**src/rtl/stochastic_stream_decoder.sv**
```systemverilog
// Counts the ones in each BIT_LENGTH-bit window of a stochastic bitstream and reports the decoded value.
// Define STOCH_DECODER_BIPOLAR_EN for bipolar decoding (2*ones - BIT_LENGTH); otherwise value is unipolar.
module stochastic_stream_decoder #(
    parameter int BIT_LENGTH = 128,
    parameter int CNT_W      = $clog2(BIT_LENGTH + 1),
    parameter int SIDX_W     = 16
) (
    input  logic              clk,
    input  logic              rst,
    input  logic              start,
    input  logic              bit_in,
    input  logic              bit_valid,
    output logic              busy,
    output logic              done,
    output logic [CNT_W-1:0]  ones_count,
    output logic [CNT_W:0]    value,
    output logic [SIDX_W-1:0] stream_idx
);

    typedef enum logic [1:0] {IDLE, ACCUM, DONE} state_t;

    localparam logic [CNT_W-1:0] LAST_IDX = CNT_W'(BIT_LENGTH - 1);
`ifdef STOCH_DECODER_BIPOLAR_EN
    localparam logic [CNT_W:0] BL_EXT = (CNT_W + 1)'(BIT_LENGTH);
`endif

    state_t              state_q;
    logic [CNT_W-1:0]    bit_cnt_q;
    logic [CNT_W-1:0]    ones_acc_q;
    logic                busy_q;
    logic                done_q;
    logic [CNT_W-1:0]    ones_count_q;
    logic [CNT_W:0]      value_q;
    logic [SIDX_W-1:0]   stream_idx_q;

    logic [CNT_W-1:0]    ones_total_d;
    logic [CNT_W:0]      value_d;

    // Totals including the current bit; only committed on the window's final bit.
    always_comb begin
        ones_total_d = ones_acc_q + CNT_W'(bit_in);
`ifdef STOCH_DECODER_BIPOLAR_EN
        // 2*ones never exceeds 2*BIT_LENGTH < 2^(CNT_W+1), so the subtraction wraps into a valid two's complement result.
        value_d = {ones_total_d, 1'b0} - BL_EXT;
`else
        value_d = {1'b0, ones_total_d};
`endif
    end

    // NOTE: sequential state uses non-blocking assignments so every register samples pre-edge values.
    always_ff @(posedge clk) begin
        if (rst) begin
            state_q      <= IDLE;
            bit_cnt_q    <= '0;
            ones_acc_q   <= '0;
            busy_q       <= 1'b0;
            done_q       <= 1'b0;
            ones_count_q <= '0;
            value_q      <= '0;
            stream_idx_q <= '0;
        end else begin
            case (state_q)
                IDLE: begin
                    if (start) begin
                        bit_cnt_q  <= '0;
                        ones_acc_q <= '0;
                        busy_q     <= 1'b1;
                        state_q    <= ACCUM;
                    end
                end
                ACCUM: begin
                    if (start) begin
                        bit_cnt_q  <= '0;
                        ones_acc_q <= '0;
                    end else if (bit_valid) begin
                        if (bit_cnt_q == LAST_IDX) begin
                            ones_count_q <= ones_total_d;
                            value_q      <= value_d;
                            stream_idx_q <= stream_idx_q + SIDX_W'(1);
                            busy_q       <= 1'b0;
                            done_q       <= 1'b1;
                            state_q      <= DONE;
                        end else begin
                            bit_cnt_q  <= bit_cnt_q + CNT_W'(1);
                            ones_acc_q <= ones_total_d;
                        end
                    end
                end
                DONE: begin
                    done_q <= 1'b0;
                    if (start) begin
                        bit_cnt_q  <= '0;
                        ones_acc_q <= '0;
                        busy_q     <= 1'b1;
                        state_q    <= ACCUM;
                    end else begin
                        state_q <= IDLE;
                    end
                end
                default: begin
                    busy_q  <= 1'b0;
                    done_q  <= 1'b0;
                    state_q <= IDLE;
                end
            endcase
        end
    end

    assign busy       = busy_q;
    assign done       = done_q;
    assign ones_count = ones_count_q;
    assign value      = value_q;
    assign stream_idx = stream_idx_q;

endmodule

```
**config.mk**
```make
export PLATFORM = ihp-sg13g2
export DESIGN_NAME = stochastic_stream_decoder
export DESIGN_NICKNAME = d
export VERILOG_FILES = /design/src/rtl/stochastic_stream_decoder.sv
export SDC_FILE = /design/constraint.sdc
export NUM_CORES = 1
export LEC_CHECK = 0
export ABC_AREA = 1
export BUFFER_PORTS_ARGS = -buffer_cell sg13g2_buf_2
export CAP_MARGIN = 25
export CORE_MARGIN = 24
export CORE_UTILIZATION = 25
export DETAILED_ROUTE_END_ITERATION = 6
export SLEW_MARGIN = 10
export SYNTH_ARGS = -nofsm -noshare
export SYNTH_HDL_FRONTEND = slang
export SYNTH_SLANG_ARGS = --single-unit
```
**constraint.sdc**
```tcl
create_clock -name clk -period 2.6 [get_ports clk]
set_clock_uncertainty 0.1 [all_clocks]
set_input_delay 0.26 -clock clk [delete_from_list [all_inputs] [get_ports clk]]
set_output_delay 0.26 -clock clk [all_outputs]
set_load 0.005 [all_outputs]
```
Word level (Yosys, flattened, before mapping)
Cells that the tools add are included.
- add/sub/neg operators: 3
- eq/ne operators: 10
- muxes and demuxes: 24
- bitwise logic cells: 2
- reductions and logical operators: 8
- operator list (cell ; count):
    8-bit two-way mux ; 7
    8-bit case mux with 2 select lines ; 2
    4-bit AND reduction ; 5
    16-bit by 1-bit adder with 16-bit output (second input constant) ; 1
    8-bit by 1-bit adder with 8-bit output ; 1
    8-bit by 1-bit adder with 8-bit output (second input constant) ; 1
    8-bit by 7-bit equality test with 1-bit output (second input constant) ; 1
    1-bit two-way mux ; 8
    2-bit two-way mux ; 4
    2-bit inequality test (second input constant) ; 4
    3-bit inequality test (second input constant) ; 2
    2-bit case mux with 3 select lines ; 1
    1-bit case mux with 2 select lines ; 2
    2-bit by 1-bit equality test with 1-bit output (second input constant) ; 1
    2-bit equality test (second input constant) ; 1
    2-bit zero test ; 1
    2-bit by 1-bit inequality test with 1-bit output (second input constant) ; 1
    1-bit NOT ; 2
    2-bit nonzero test ; 1
    2-bit OR reduction ; 1
- bits in registers: 44
- input port bits: 5
- output and inout bits: 35
- word-level logic and storage cells: 54

Logic depth before layout (Yosys ltp)
Gate-level depths: netlist (run 1).
- word-level depth: 5
- gate-level depth with buffers: 11
- gate-level depth less buffers: 11

Least setup slack after synthesis (run 1)
No wires, ideal clock.
- path type: register to register
- start point: register bit_cnt_q[1]
- end point: register stream_idx_q[8], in the netlist stream_idx[8]
- data arrival time: 1162 ps
- required time: 2382 ps
- path slack: 1220 ps
- stages on the path, launching flop included: 12
- buffers on the path: 0
- period minus slack after synthesis: 1380 ps
- cells stage by stage: dfrbpq_1 > nand2_2 > nor3_2 > nand4_1 > nor3_2 > nand2_2 > nor3_2 > nand2_2 > nor2_2 > nand2_2 > nand2_1 > nor2_1
- cells in the longest elaborated chain, start to end: 2
- RTL lines (item ; RTL line ; RTL):
    start: declaration ; 28 ; logic [CNT_W-1:0] bit_cnt_q;
    start signal: assignment ; 84 ; bit_cnt_q <= bit_cnt_q + CNT_W'(1);
    8-bit by 7-bit equality test with 1-bit output ; 76 ; if (bit_cnt_q == LAST_IDX) begin
    4-bit AND reduction (no source line) ; - ;
    end signal: assignment ; 79 ; stream_idx_q <= stream_idx_q + SIDX_W'(1);
    end: declaration ; 34 ; logic [SIDX_W-1:0] stream_idx_q;
Every way passes these cells.
A chain may end at the register's enable or synchronous reset.

Worst setup path in the final report (run 1)
- start point: register bit_cnt_q[1]
- end point: register ones_count_q[1], in the netlist ones_count[1]
- cells in the longest elaborated chain, start to end: 2
- RTL lines (item ; RTL line ; RTL):
    8-bit by 7-bit equality test with 1-bit output ; 76 ;
    4-bit AND reduction (no source line) ; - ;
    end signal: assignment ; 77 ; ones_count_q <= ones_total_d;
    end: declaration ; 32 ; logic [CNT_W-1:0] ones_count_q;
Every way passes these cells.

==> results.md, run 1 <==
Cells and area:
- In the final layout, the share of cells above drive strength 1 is 16.67%.
- The number of antenna diodes in the final layout is 0.
- The total number of nets in the final design is roughly 360.
- The area growth from synthesis to layout is 19.33%.
- The top cell types in the final layout, fill and taps aside, are sg13g2_dfrbpq_1 (44), sg13g2_tiehi (44), sg13g2_inv_1 (39), sg13g2_buf_2 (38), sg13g2_nor2_1 (31).
- Excluding fillers, the count of instances in the completed layout stands at 354.
- The number of filler cells placed in the layout is 1,036.
- For this run, the share of the core covered by cells in the final layout is 31.25%.

Logic synthesis:
- Sequential elements use 53.90% of the synthesized area.
- In the post-synthesis netlist, the biggest area contributors are sg13g2_dfrbpq_1 (54%), sg13g2_a21oi_1 (6.8%), sg13g2_nor3_1 (6.4%).
- The post-synthesis sequential element count is 44.
- The number of warnings issued by yosys is 1.
- The biggest area contributor in the post-synthesis netlist is sg13g2_dfrbpq_1.
- After synthesis, the netlist uses 25 different library cells.
- The mean area per synthesized cell is 15.15 um2.
- The cell count after synthesis is 264.
- After synthesis, the largest area contributor takes up between 50 and 60% of total cell area.
- The total standard cell area after synthesis is 3999 um2.

Worst setup path:
- Of all nets on the critical path, the largest fanout is 8.
- The setup slack of the most critical reg-to-reg path is ~0.85 ns.
- The startpoint-to-endpoint class of the critical path is reg2reg.
- The critical path goes through nand2_2 -> nor3_2 -> nand4_1 -> nor3_2 -> nand2_2 -> buf_1 -> buf_1 -> buf_1 -> o21ai_1 -> a21oi_1.
- The data required time of the critical path is 2.61 ns.
- On the critical path, the stage with the largest delay is an instance of sg13g2_dfrbpq_1.
- The most numerous cell type found on the critical path is sg13g2_buf_1.
- The cell family contributing the most delay on the critical path is simple AND/OR/NAND/NOR gates.
- The nature of the critical path endpoint is a flip-flop.
- Data on the critical path arrives at its endpoint at around 1.8 ns.
- The biggest cell delay along the critical path is 0.21 ns.
- The buffering stage count on the worst path with inverters included is 3.
- The nature of the critical path startpoint is a flip-flop.

Global routing:
- The initial antenna violation count was 0.
- Entering global routing, the biggest net connects 9 pins.
- The number of global-route vias before repair is between 1,500 and 2,000.
- The wire length of the first global-routing pass is 11.03 mm.
- For this run the aggregate overflow at the end of global routing stands at 0.
- The total global routing track utilization is 3.214%.

Clocking:
- Post-CTS timing repair inserted 0 buffers for setup.
- The maximum number of buffers from clock root to sink is 2.
- TritonCTS built the clock tree.
- The H-tree generated during clock tree synthesis spans 3 levels.
- The clock latency on the worst-skew pair is 0.23 ns.
- Clock-pin slew was measured on the worst setup and hold paths at 0.04 ns.
- The sink count of the clock tree is 44.
- Gates resized during post-CTS repair numbered 0.
- The hold buffer count at cts is 0.
- The root buffer cell chosen for the clock tree is sg13g2_buf_4.
- The number of buffers added by the clock tree synthesis step is 9.

Die:
- Row generation in the floorplan step produced 32 rows.
- The number of tapcells is 0.
- The die is about 170 um tall.
- From left edge to right edge, the die measures ~170 um.
- For this configuration, the core starts out at a cell density of 26.19%.
- The full die area is 30,440 um2.
- The boundary pin count is 40.
- The total core area is between 15,000 and 20,000 um2.

Route:
- Dividing the detail-routed wire length by the instance count gives 19.88 um.
- Once detail routing completed, the nets flagged for antenna violations numbered 0.
- The number of detailed-route iterations in the first pass is 4.
- After detailed routing, the number of vias per cell comes to 5.017.
- Across all layers, the routed design uses 1,776 vias.
- After the first detailed-routing iteration, the DRC count stood at 59.
- The final routed DRC violation total is 0.
- The routed design has 7.037 mm of wire.

Flow run:
- The tool flagged a number of max-cap violations equal to 0.

Power:
- Dividing total power by cell area gives a power density of 272.1 nW/um2.
- The net switching component of the power is 206.2 uW.
- The peak ir drop on the vdd network is 3.200 mV.
- The static leakage is 0.6685 uW.
- The clock network burns 21.8% of the power.
- The share of total power dissipated in sequential elements is 72.7%.
- The proportion of total power due to net switching is about 16%.
- The internal power is 1092 uW.
- The combinational share of power is 5.5%.

Worst hold path:
- In this run the worst hold path is classified as in2reg.

Placement:
- The cell total after placement is 341.
- During placement, the flow inserted port buffers numbering 38.
- The half-perimeter wire length after detailed placement is 5.665 mm.
- The final RePlAce weighted congestion is 0.4971.

Timing:
- The number of max-fanout violations in the final report came to 0.
- In this run the tightest slew margin relative to its limit is 91.39%.
- The total count of max-transition violations in the final report is 0.
- At the pin with the least slew margin, the transition time is 0.2160 ns.
- Adding up every negative setup slack in the final design gives 0 ns.
- The count of endpoints failing setup in the final report is 0.
- The final worst-path cycle share is 67.49%.
- The hold violation total from the final report was 0.
- Setup repair after global routing left no endpoint under its margin.
- The worst path in the final design needs a cycle of around 1.8 ns, including I/O delays and setup.
- Derived from the worst setup path, the maximum achievable clock frequency is 569.9 MHz.

Run status:
- The run finished with clean final reports.
[logic make-up after synthesis]
family,after synthesis,share of synthesized area [%]
buffers and inverters,54,8.394
AND/OR/NAND/NOR,111,24.14
AO/OA/AOI/OAI,45,10.30
flip-flops,44,53.90
other,2,0.3630
XOR/XNOR,8,2.904
[final timing paths]
check,from,to,cells past startpoint
setup / recovery,bit_cnt_q[1]$_SDFFE_PP0P_,ones_count[1]$_SDFFE_PP0P_,10
hold / removal,start,busy$_SDFFE_PP0P_,3
setup reg to reg,bit_cnt_q[1]$_SDFFE_PP0P_,ones_count[1]$_SDFFE_PP0P_,10
hold reg to reg,ones_count[2]$_SDFFE_PP0P_,ones_count[2]$_SDFFE_PP0P_,2
[registers in the layout (all words and copies together), names as in the netlist]
name and cells:
bit_cnt_q 8, busy 1, done 1, ones_acc_q 8, ones_count 8, state_q 2
stream_idx 16
[layout make-up]
cell class                      count  area, um2  area share, %
Timing Repair Buffer               52      446.3          9.354
Sequential cell                    44       2156          45.17
Inverter                           36      197.8          4.144
Multi-Input combinational cell    164       1493          31.29
Clock inverter                      4      21.77         0.4563
Tie cell                           45      326.6          6.844
Clock buffer                        9      130.6          2.738
[metrics by stage]
step	hold slack, ns	total power (uW)	instance area (um2)	setup WS (ns)
final	0.1581	1298	4772	0.8452
after global routing	0.1277	1349	4772	0.6281
after CTS	0.1428	1311	4772	0.8389
after detailed placement	0.1834	1026	4619	0.8557
after global placement	0.1859	1025	4619	0.9362
after floorplan	0.1646	1008	4311	1.220
[synth_stat cells, drive strengths merged]
library cell and instances:
dfrbpq 44, inv 36, nor2 33, nor3 32, a21oi 30, nand2 26, buf 18, o21ai 14
nor2b 7, nand3 5, xnor2 4, xor2 4, nand2b 3, nand4 3, a21o 1, nand3b 1
nor4 1, tiehi 1, tielo 1
[tightest hold or removal path, delay by kind of cell]
kind	cells	cell delay [ns]
compound gates	1	0.06
buf+inv	1	0.07
simple gates	1	0.06
[per-layer routing]
layer,GRT usage [%],up-vias,wire length [um]
Metal4,0.01448,0,90
Metal3,5.918,20,3396
Metal2,7.010,744,3550
Metal5,0,-,0
Metal1,-,1012,-
[power by group through the flow]
stage | Clock, uW | Combinational, uW | Sequential [uW]
finish | 283 | 71.4 | 944
global route | 324 | 81.8 | 944
CTS | 297 | 70.9 | 943
detailed placement | 0 | 70.5 | 956
global placement | 0 | 69.3 | 955
floorplan | 0 | 53.9 | 954
Note: power is estimated with default switching activity, not from simulation.
==> run 2: changes to the inputs <==
- clock period: 2.6 -> 1.6 ns (I/O delays scaled with it)
==> run 2 against run 1 <==
Net effect: highest routed layer unchanged; critical endpoint is now stream_idx[15]$_SDFFE_PP0P_; total power up 64%; largest power group unchanged; sequential cell count unchanged; combinational power grew 72%; fmax increased by 17%; clock-buffer cell count stayed put; sequential power rose by 63%; routed wire length rose by 3.2%.
==> results.md, run 2 (synthesized netlist as in run 1, its figures left out) <==
Global routing:
- The wire length of the first global-routing pass is 11.26 mm (+2.1%).
- The total global routing overflow was 0 (unchanged).
- The number of global-route vias before repair was 1,851 (-0.32%).
- The total global routing track utilization came to 3.284% (+0.070 points).
- The maximum number of pins on one net before global-route repair is 9 (unchanged).
- The initial antenna violation count is 0 (unchanged).

Die:
- The floorplan die height came to 174.5 um (unchanged).
- The die extent in x is 174.5 um (unchanged).
- The total core area is 15,270 um2 (unchanged).
- The row count came to 32 (unchanged).
- The number of tapcells was 0 (unchanged).
- The boundary pin count is 40 (unchanged).
- The starting density of the core came to 26.19% (unchanged).
- The full die area is 30,440 um2 (unchanged).

Clocking:
- The maximum number of buffers from clock root to sink was 2 (unchanged).
- The clock latency on the worst-skew pair is 0.23 ns (about the same).
- The cell at the root of the clock tree is sg13g2_buf_4.
- The level count of the clock H-tree is 3 (unchanged).
- The sink count of the clock tree was 44 (unchanged).
- The number of buffers added by the clock tree synthesis step is 9 (unchanged).
- TritonCTS built the clock tree.
- The hold buffer count at cts is 0 (unchanged).
- The clock transition at the registers of the reported paths is 0.04 ns (about the same).

Placement:
- The cell total after placement was 347 (+1.8%).
- The area of placed instances is 4678 um2 (+1.3%).
- The final RePlAce weighted congestion was 0.4964 (-0.14%).
- The count of buffers inserted at the top-level ports is 38 (unchanged).
- The half-perimeter wire length after detailed placement is 5.789 mm (+2.2%).

Timing:
- The final critical delay including setup and external delays is 1.495 ns (-0.2599 ns).
- Setup repair after global routing could not meet its margin everywhere.
- The worst hold margin is 0.06448 ns (-0.09367 ns).
- The fmax is 668.9 MHz (+17%).
- The total count of max-transition violations in the final report is 0 (unchanged).
- The count of endpoints failing setup in the final report is 0 (unchanged).
- The final worst-path cycle share is 93.43% (+26 points).
- The number of max-fanout violations in the final report is 0 (unchanged).
- The slew at the pin with the worst max-slew slack is 0.1741 ns (-0.04192 ns).
- The max-slew headroom at the worst pin is 93.06% (+1.7 points).
- The hold violation total from the final report is 0 (unchanged).

Flow run:
- The total of max-cap violations is 0 (unchanged).

Cells and area:
- The final design area excluding fillers is 4888 um2 (+2.4%).
- From synthesis to final layout, the design area changed by 22.23%.
- The total number of nets in the final design is 366 (+2.5%).
- The fraction of layout cells with a size suffix above 1 is 19.28% (+2.6 points).
- The number of filler cells placed in the layout is 1,019 (-1.6%).
- The number of standard cells in the layout, taps in and fillers out is 363 (+2.5%).
- The flip-flop count of the largest register after layout is 16 (unchanged).
- In the layout the commonest cells are sg13g2_tiehi (44), sg13g2_dfrbpq_1 (42), sg13g2_buf_2 (40), sg13g2_inv_1 (39), sg13g2_nor2_1 (31).
- The area used by sequential logic in the layout is 2159 um2 (+0.17%).
- The post-route core utilization is 32.01% (+0.76 points).
- The diode insertion count for antenna repair is 0 (unchanged).
- The multi-input gate area in the final layout is 1522 um2 (+1.9%).
- Leaving out fill and tap cells, the most frequent cell in the layout is sg13g2_tiehi.

Worst hold path:
- The launch instance of the worst min-delay path is start.
- In this run the worst hold path is classified as in2reg.

Route:
- The number of design-rule violations left by the first detailed-router iteration is 39 (-34%).
- The wire length reported by the detailed router is 7.264 mm (+3.2%).
- The mean number of vias per cell came to 4.986 (-0.61%).
- The routed wirelength normalized by instance count is 20.01 um (+0.67%).
- The total number of vias is 1,810 (+1.9%).
- The number of detailed-route iterations in the first pass came to 4 (unchanged).
- The final routed DRC violation total is 0 (unchanged).
- The residual antenna-violating net count after detailed routing is 0 (unchanged).

Power:
- The static leakage is 0.6642 uW (-0.64%).
- The power after layout is 2128 uW (+64%).
- The power per cell area was 435.4 nW/um2 (+60%).
- The peak ir drop on the vdd network came to 5.219 mV (+63%).

Worst setup path:
- The maximum fanout along the worst path is 5 (-3).
- The worst register-to-register path begins at bit_cnt_q[1]$_SDFFE_PP0P_.
- The critical path data arrival time was 1.50 ns (-0.27 ns).
- The nature of the critical path startpoint is a flip-flop.
- STA classifies the critical path endpoint as a flip-flop.
- The data required time of the critical path was 1.61 ns (-1.00 ns).
- The critical path starts at bit_cnt_q[1]$_SDFFE_PP0P_.
- The critical path is of the reg2reg type.

Run status:
- The flow ran to the end, and the final reports show no timing, DRC or antenna violations.
[run 2: changes by cell type in the layout (fill, tap and decap cells not counted), moves of 2 or more]
| cell | change |
|---|---|
| sg13g2_nand2_1 | -2 |
| sg13g2_dfrbpq_2 | +2 |
| sg13g2_buf_4 | +2 |
| sg13g2_buf_1 | +5 |
| sg13g2_dfrbpq_1 | -2 |
| sg13g2_nand2_2 | +2 |
| sg13g2_buf_2 | +2 |
[run 2: area by class of cell]
class	instances	share of cell area, %
clock inverter	4	0.4454
multi-input combinational	164	31.14
tie	45	6.682
sequential	44	44.17
clock buffer	9	2.673
inverter	36	4.046
timing repair buffer	61	10.84
[run 2: report_power, final]
part	internal (uW)	total, uW	switching [uW]
combinational	44.7	123	78.2
sequential	1520	1540	14.6
clock	214	470	255
[run 2: path summary, 6_finish.rpt]
path,end,slack [ns],cells past startpoint
setup reg to reg,stream_idx[15]$_SDFFE_PP0P_,0.11,9
hold reg to reg,bit_cnt_q[6]$_SDFFE_PP0P_,0.19,2
hold / removal,busy$_SDFFE_PP0P_,0.06,3
setup / recovery,stream_idx[15]$_SDFFE_PP0P_,0.11,9
[run 2: metrics by stage]
| stage | setup TNS, ns | setup slack [ns] |
|---|---|---|
| floorplan | 0 | 0.2199 |
| global placement | 0 | 0.01809 |
| detailed placement | 0 | 0.02998 |
| CTS | 0 | 0.01020 |
| global route | -0.05443 | -0.01819 |
| finish | 0 | 0.1051 |
[run 2: worst max-delay path, cell delays in order (launching register included)]
cell	delay, ns
sg13g2_dfrbpq_2	0.20
sg13g2_nand2_2	0.08
sg13g2_nor3_2	0.09
sg13g2_nand4_1	0.16
sg13g2_nor3_2	0.15
sg13g2_nand2_2	0.12
sg13g2_nor3_2	0.15
sg13g2_nand4_1	0.16
sg13g2_nand2b_1	0.07
sg13g2_nor2b_1	0.10
[run 2: per-layer routing]
metal   up-vias  routed length (um)  track usage (%)
Metal5        -                   0                0
Metal1     1031                   -                -
Metal2      769                3877            7.807
Metal4        0                  52                0
Metal3       10                3335            5.557
[run 2: repair_timing]
action | in CTS | in global routing
gates resized for setup | 0 | 9
setup buffers | 0 | 3
setup endpoints to repair | 0 | 16
==> run 3: changes to the inputs <==
- CORE_UTILIZATION: 25 -> 35
==> run 3 against run 2 <==
Net effect: hold slack lost 0.039 ns; routed wire length decreased by 7.1%; register-to-register slack worse by 0.02 ns; sequential cell count is the same; design area fell by 0.45%; via count shrank 1.3%; sequential share of layout area up 0.12 points; die area is 21% lower; fmax fell by 1.4%; critical endpoint is now stream_idx[9]$_SDFFE_PP0P_; highest routed layer unchanged.
==> results.md, run 3 (synthesized netlist as in run 1, its figures left out) <==
Run status:
- The run finished with clean final reports.

Worst setup path:
- The nature of the critical path startpoint is a flip-flop.
- The startpoint-to-endpoint class of the critical path is reg2reg.
- The timing startpoint of the critical path is bit_cnt_q[1]$_SDFFE_PP0P_.
- The end point of the critical path is stream_idx[9]$_SDFFE_PP0P_.
- The worst register-to-register path ends at stream_idx[9]$_SDFFE_PP0P_.
- The setup slack of the most critical reg-to-reg path was 0.08 ns (-0.02 ns).
- The data required time of the critical path was 1.61 ns (about the same).
- The critical path data arrival time is 1.52 ns (+0.02 ns).
- The nature of the critical path endpoint is a flip-flop.
- The start of the worst register-to-register path is bit_cnt_q[1]$_SDFFE_PP0P_.
- The maximum fanout along the worst path was 4 (-1).
- The worst-case reg-to-reg path depth is 11 (+2).

Cells and area:
- The fraction of layout cells with a size suffix above 1 was 19.17% (-0.12 points).
- The library cells used most frequently in the layout, excluding fill and tap cells, are sg13g2_dfrbpq_1 (44), sg13g2_tiehi (44), sg13g2_buf_2 (42), sg13g2_inv_1 (39), sg13g2_nor2_1 (31).
- Relative to the synthesized area, the layout overhead comes to 21.69%.
- The flip-flop count of the largest register after layout was 16 (unchanged).
- The diode insertion count for antenna repair is 0 (unchanged).
- The total number of nets in the final design was 363 (-0.82%).

Worst hold path:
- The count of cells along the worst hold path came to 2 (-1).
- In this run the most critical hold path is launched from rst.
- The tightest min-delay check is of the in2reg type.

Power:
- The peak ir drop on the vdd network was 4.305 mV (-18%).
- The power per cell area is 433.6 nW/um2 (-0.41%).
- The power after layout is 2110 uW (-0.85%).
- The static leakage is 0.3881 uW (-42%).

Route:
- The residual antenna-violating net count after detailed routing is 0 (unchanged).
- The Metal2 wire length is 3.281 mm (-15%).
- The number of design-rule violations left by the first detailed-router iteration is 86 (+120%).
- The mean number of vias per cell is 4.964 (-0.45%).
- The total length of routed Metal3 wires is 3.370 mm (+1.0%).
- The final routed DRC violation total was 0 (unchanged).
- The routed wirelength normalized by instance count is 18.74 um (-6.3%).
- The number of detailed-route iterations in the first pass is 4 (unchanged).
- The wire length reported by the detailed router is 6.748 mm (-7.1%).
- The routed wire length on Metal4 is 96 um (+85%).
- The total number of vias came to 1,787 (-1.3%).

Clocking:
- The sink count of the clock tree is 44 (unchanged).
- The maximum number of buffers from clock root to sink was 2 (unchanged).
- The tree is rooted in a sg13g2_buf_4.
- The clock latency on the worst-skew pair is 0.23 ns (about the same).
- The number of buffers added by the clock tree synthesis step is 9 (unchanged).
- The level count of the clock H-tree is 3 (unchanged).
- TritonCTS built the clock tree.
- The hold buffer count at cts is 0 (unchanged).
- The clock transition at the registers of the reported paths is 0.05 ns (about the same).

Timing:
- The final worst-path cycle share is 94.71% (+1.3 points).
- The count of endpoints failing setup in the final report is 0 (unchanged).
- The final critical delay including setup and external delays is 1.515 ns (+0.02050 ns).
- The slew at the pin with the worst max-slew slack was 0.2029 ns (+0.02885 ns).
- The summed negative setup slack over all endpoints came to 0 ns (unchanged).
- Setup repair after global routing could not meet its margin everywhere.
- The number of max-fanout violations in the final report is 0 (unchanged).
- The total count of max-transition violations in the final report is 0 (unchanged).
- The hold violation total from the final report is 0 (unchanged).
- The max-slew headroom at the worst pin is 91.91% (-1.2 points).
- The final worst slack is 0.08459 ns (-0.02050 ns).
- The worst hold margin came to 0.02509 ns (-0.03938 ns).
- The fmax is 659.9 MHz (-1.4%).

Die:
- The number of tapcells is 0 (unchanged).
- The starting density of the core was 36.77% (+11 points).
- The total core area is 10,880 um2 (-29%).
- The die extent in x is 154.9 um (-11%).
- The full die area is 23,990 um2 (-21%).
- The boundary pin count is 40 (unchanged).
- The row count is 27 (-16%).
- The floorplan die height is 154.9 um (-11%).

Flow run:
- The total of max-cap violations is 0 (unchanged).

Placement:
- The worst slack after detailed placement was 0.01482 ns (-0.01515 ns).
- The final RePlAce weighted congestion was 0.5038 (+1.5%).
- The count of buffers inserted at the top-level ports is 38 (unchanged).
- The half-perimeter wire length after detailed placement is 5.347 mm (-7.6%).

Global routing:
- The initial antenna violation count is 0 (unchanged).
- The number of global-route vias before repair is 1,895 (+2.4%).
- The maximum number of pins on one net before global-route repair is 9 (unchanged).
- The total global routing track utilization is 4.032% (+0.75 points).
- The wire length of the first global-routing pass is 10.89 mm (-3.3%).
- The total global routing overflow is 0 (unchanged).
run 3: power breakdown:
group | total (uW) | internal (uW) | switching (uW)
Combinational | 119 | 42.3 | 76.4
Sequential | 1530 | 1520 | 13.8
Clock | 457 | 214 | 243
Total | 2110 | 1780 | 333
run 3: worst min-delay path by stage:
| stage | slack, ns | end |
|---|---|---|
| after floorplan | 0.16 | bit_cnt_q[6]$_SDFFE_PP0P_ |
| after global placement | 0.19 | ones_count[1]$_SDFFE_PP0P_ |
| after detailed placement | 0.19 | ones_count[0]$_SDFFE_PP0P_ |
| after CTS | 0.01 | ones_acc_q[3]$_SDFFE_PP0P_ |
| after global routing | 0.005 | ones_acc_q[7]$_SDFFE_PP0P_ |
| final | 0.03 | ones_acc_q[7]$_SDFFE_PP0P_ |
run 3: final cells by class:
cell class / count / area (um2)
Clock buffer: 9 / 130.6
Clock inverter: 4 / 21.77
Inverter: 36 / 201.4
Fill cell: 691 / 6009
Multi-Input combinational cell: 164 / 1526
Tie cell: 45 / 326.6
Timing Repair Buffer: 58 / 504.4
Sequential cell: 44 / 2156
run 3: critical path: stages (launching register included):
cell	delay, ns
sg13g2_dfrbpq_1	0.20
sg13g2_nand2_2	0.09
sg13g2_nor3_2	0.09
sg13g2_nand4_1	0.15
sg13g2_nor3_2	0.14
sg13g2_nand2_2	0.09
sg13g2_buf_2	0.12
sg13g2_nor3_2	0.12
sg13g2_nand2_2	0.07
sg13g2_nor2_2	0.09
sg13g2_nand2_2	0.06
sg13g2_a21oi_1	0.07
run 3: timing repair:
item                                    CTS  global route
pin swaps                                 0             4
gates resized for setup                   1             7
endpoints found under the setup margin    1            23
setup buffers                             0             5
run 3: through the flow:
step           area [um2]  util (%)  std cells
6_report             4866     44.74        360
5_1_grt              4866     44.74        360
4_1_cts              4794     44.08        355
3_5_place_dp         4634     42.61        342
3_3_place_gp         4634     42.61        342
2_1_floorplan        4311         -        307
run 3: metal layers:
layer	track usage, %	part of all wire, %	vias up
Metal1	-	-	1025
Metal2	8.672	49	754
Metal3	7.534	50	8
Metal4	0	1.4	0
Metal5	0	0	-
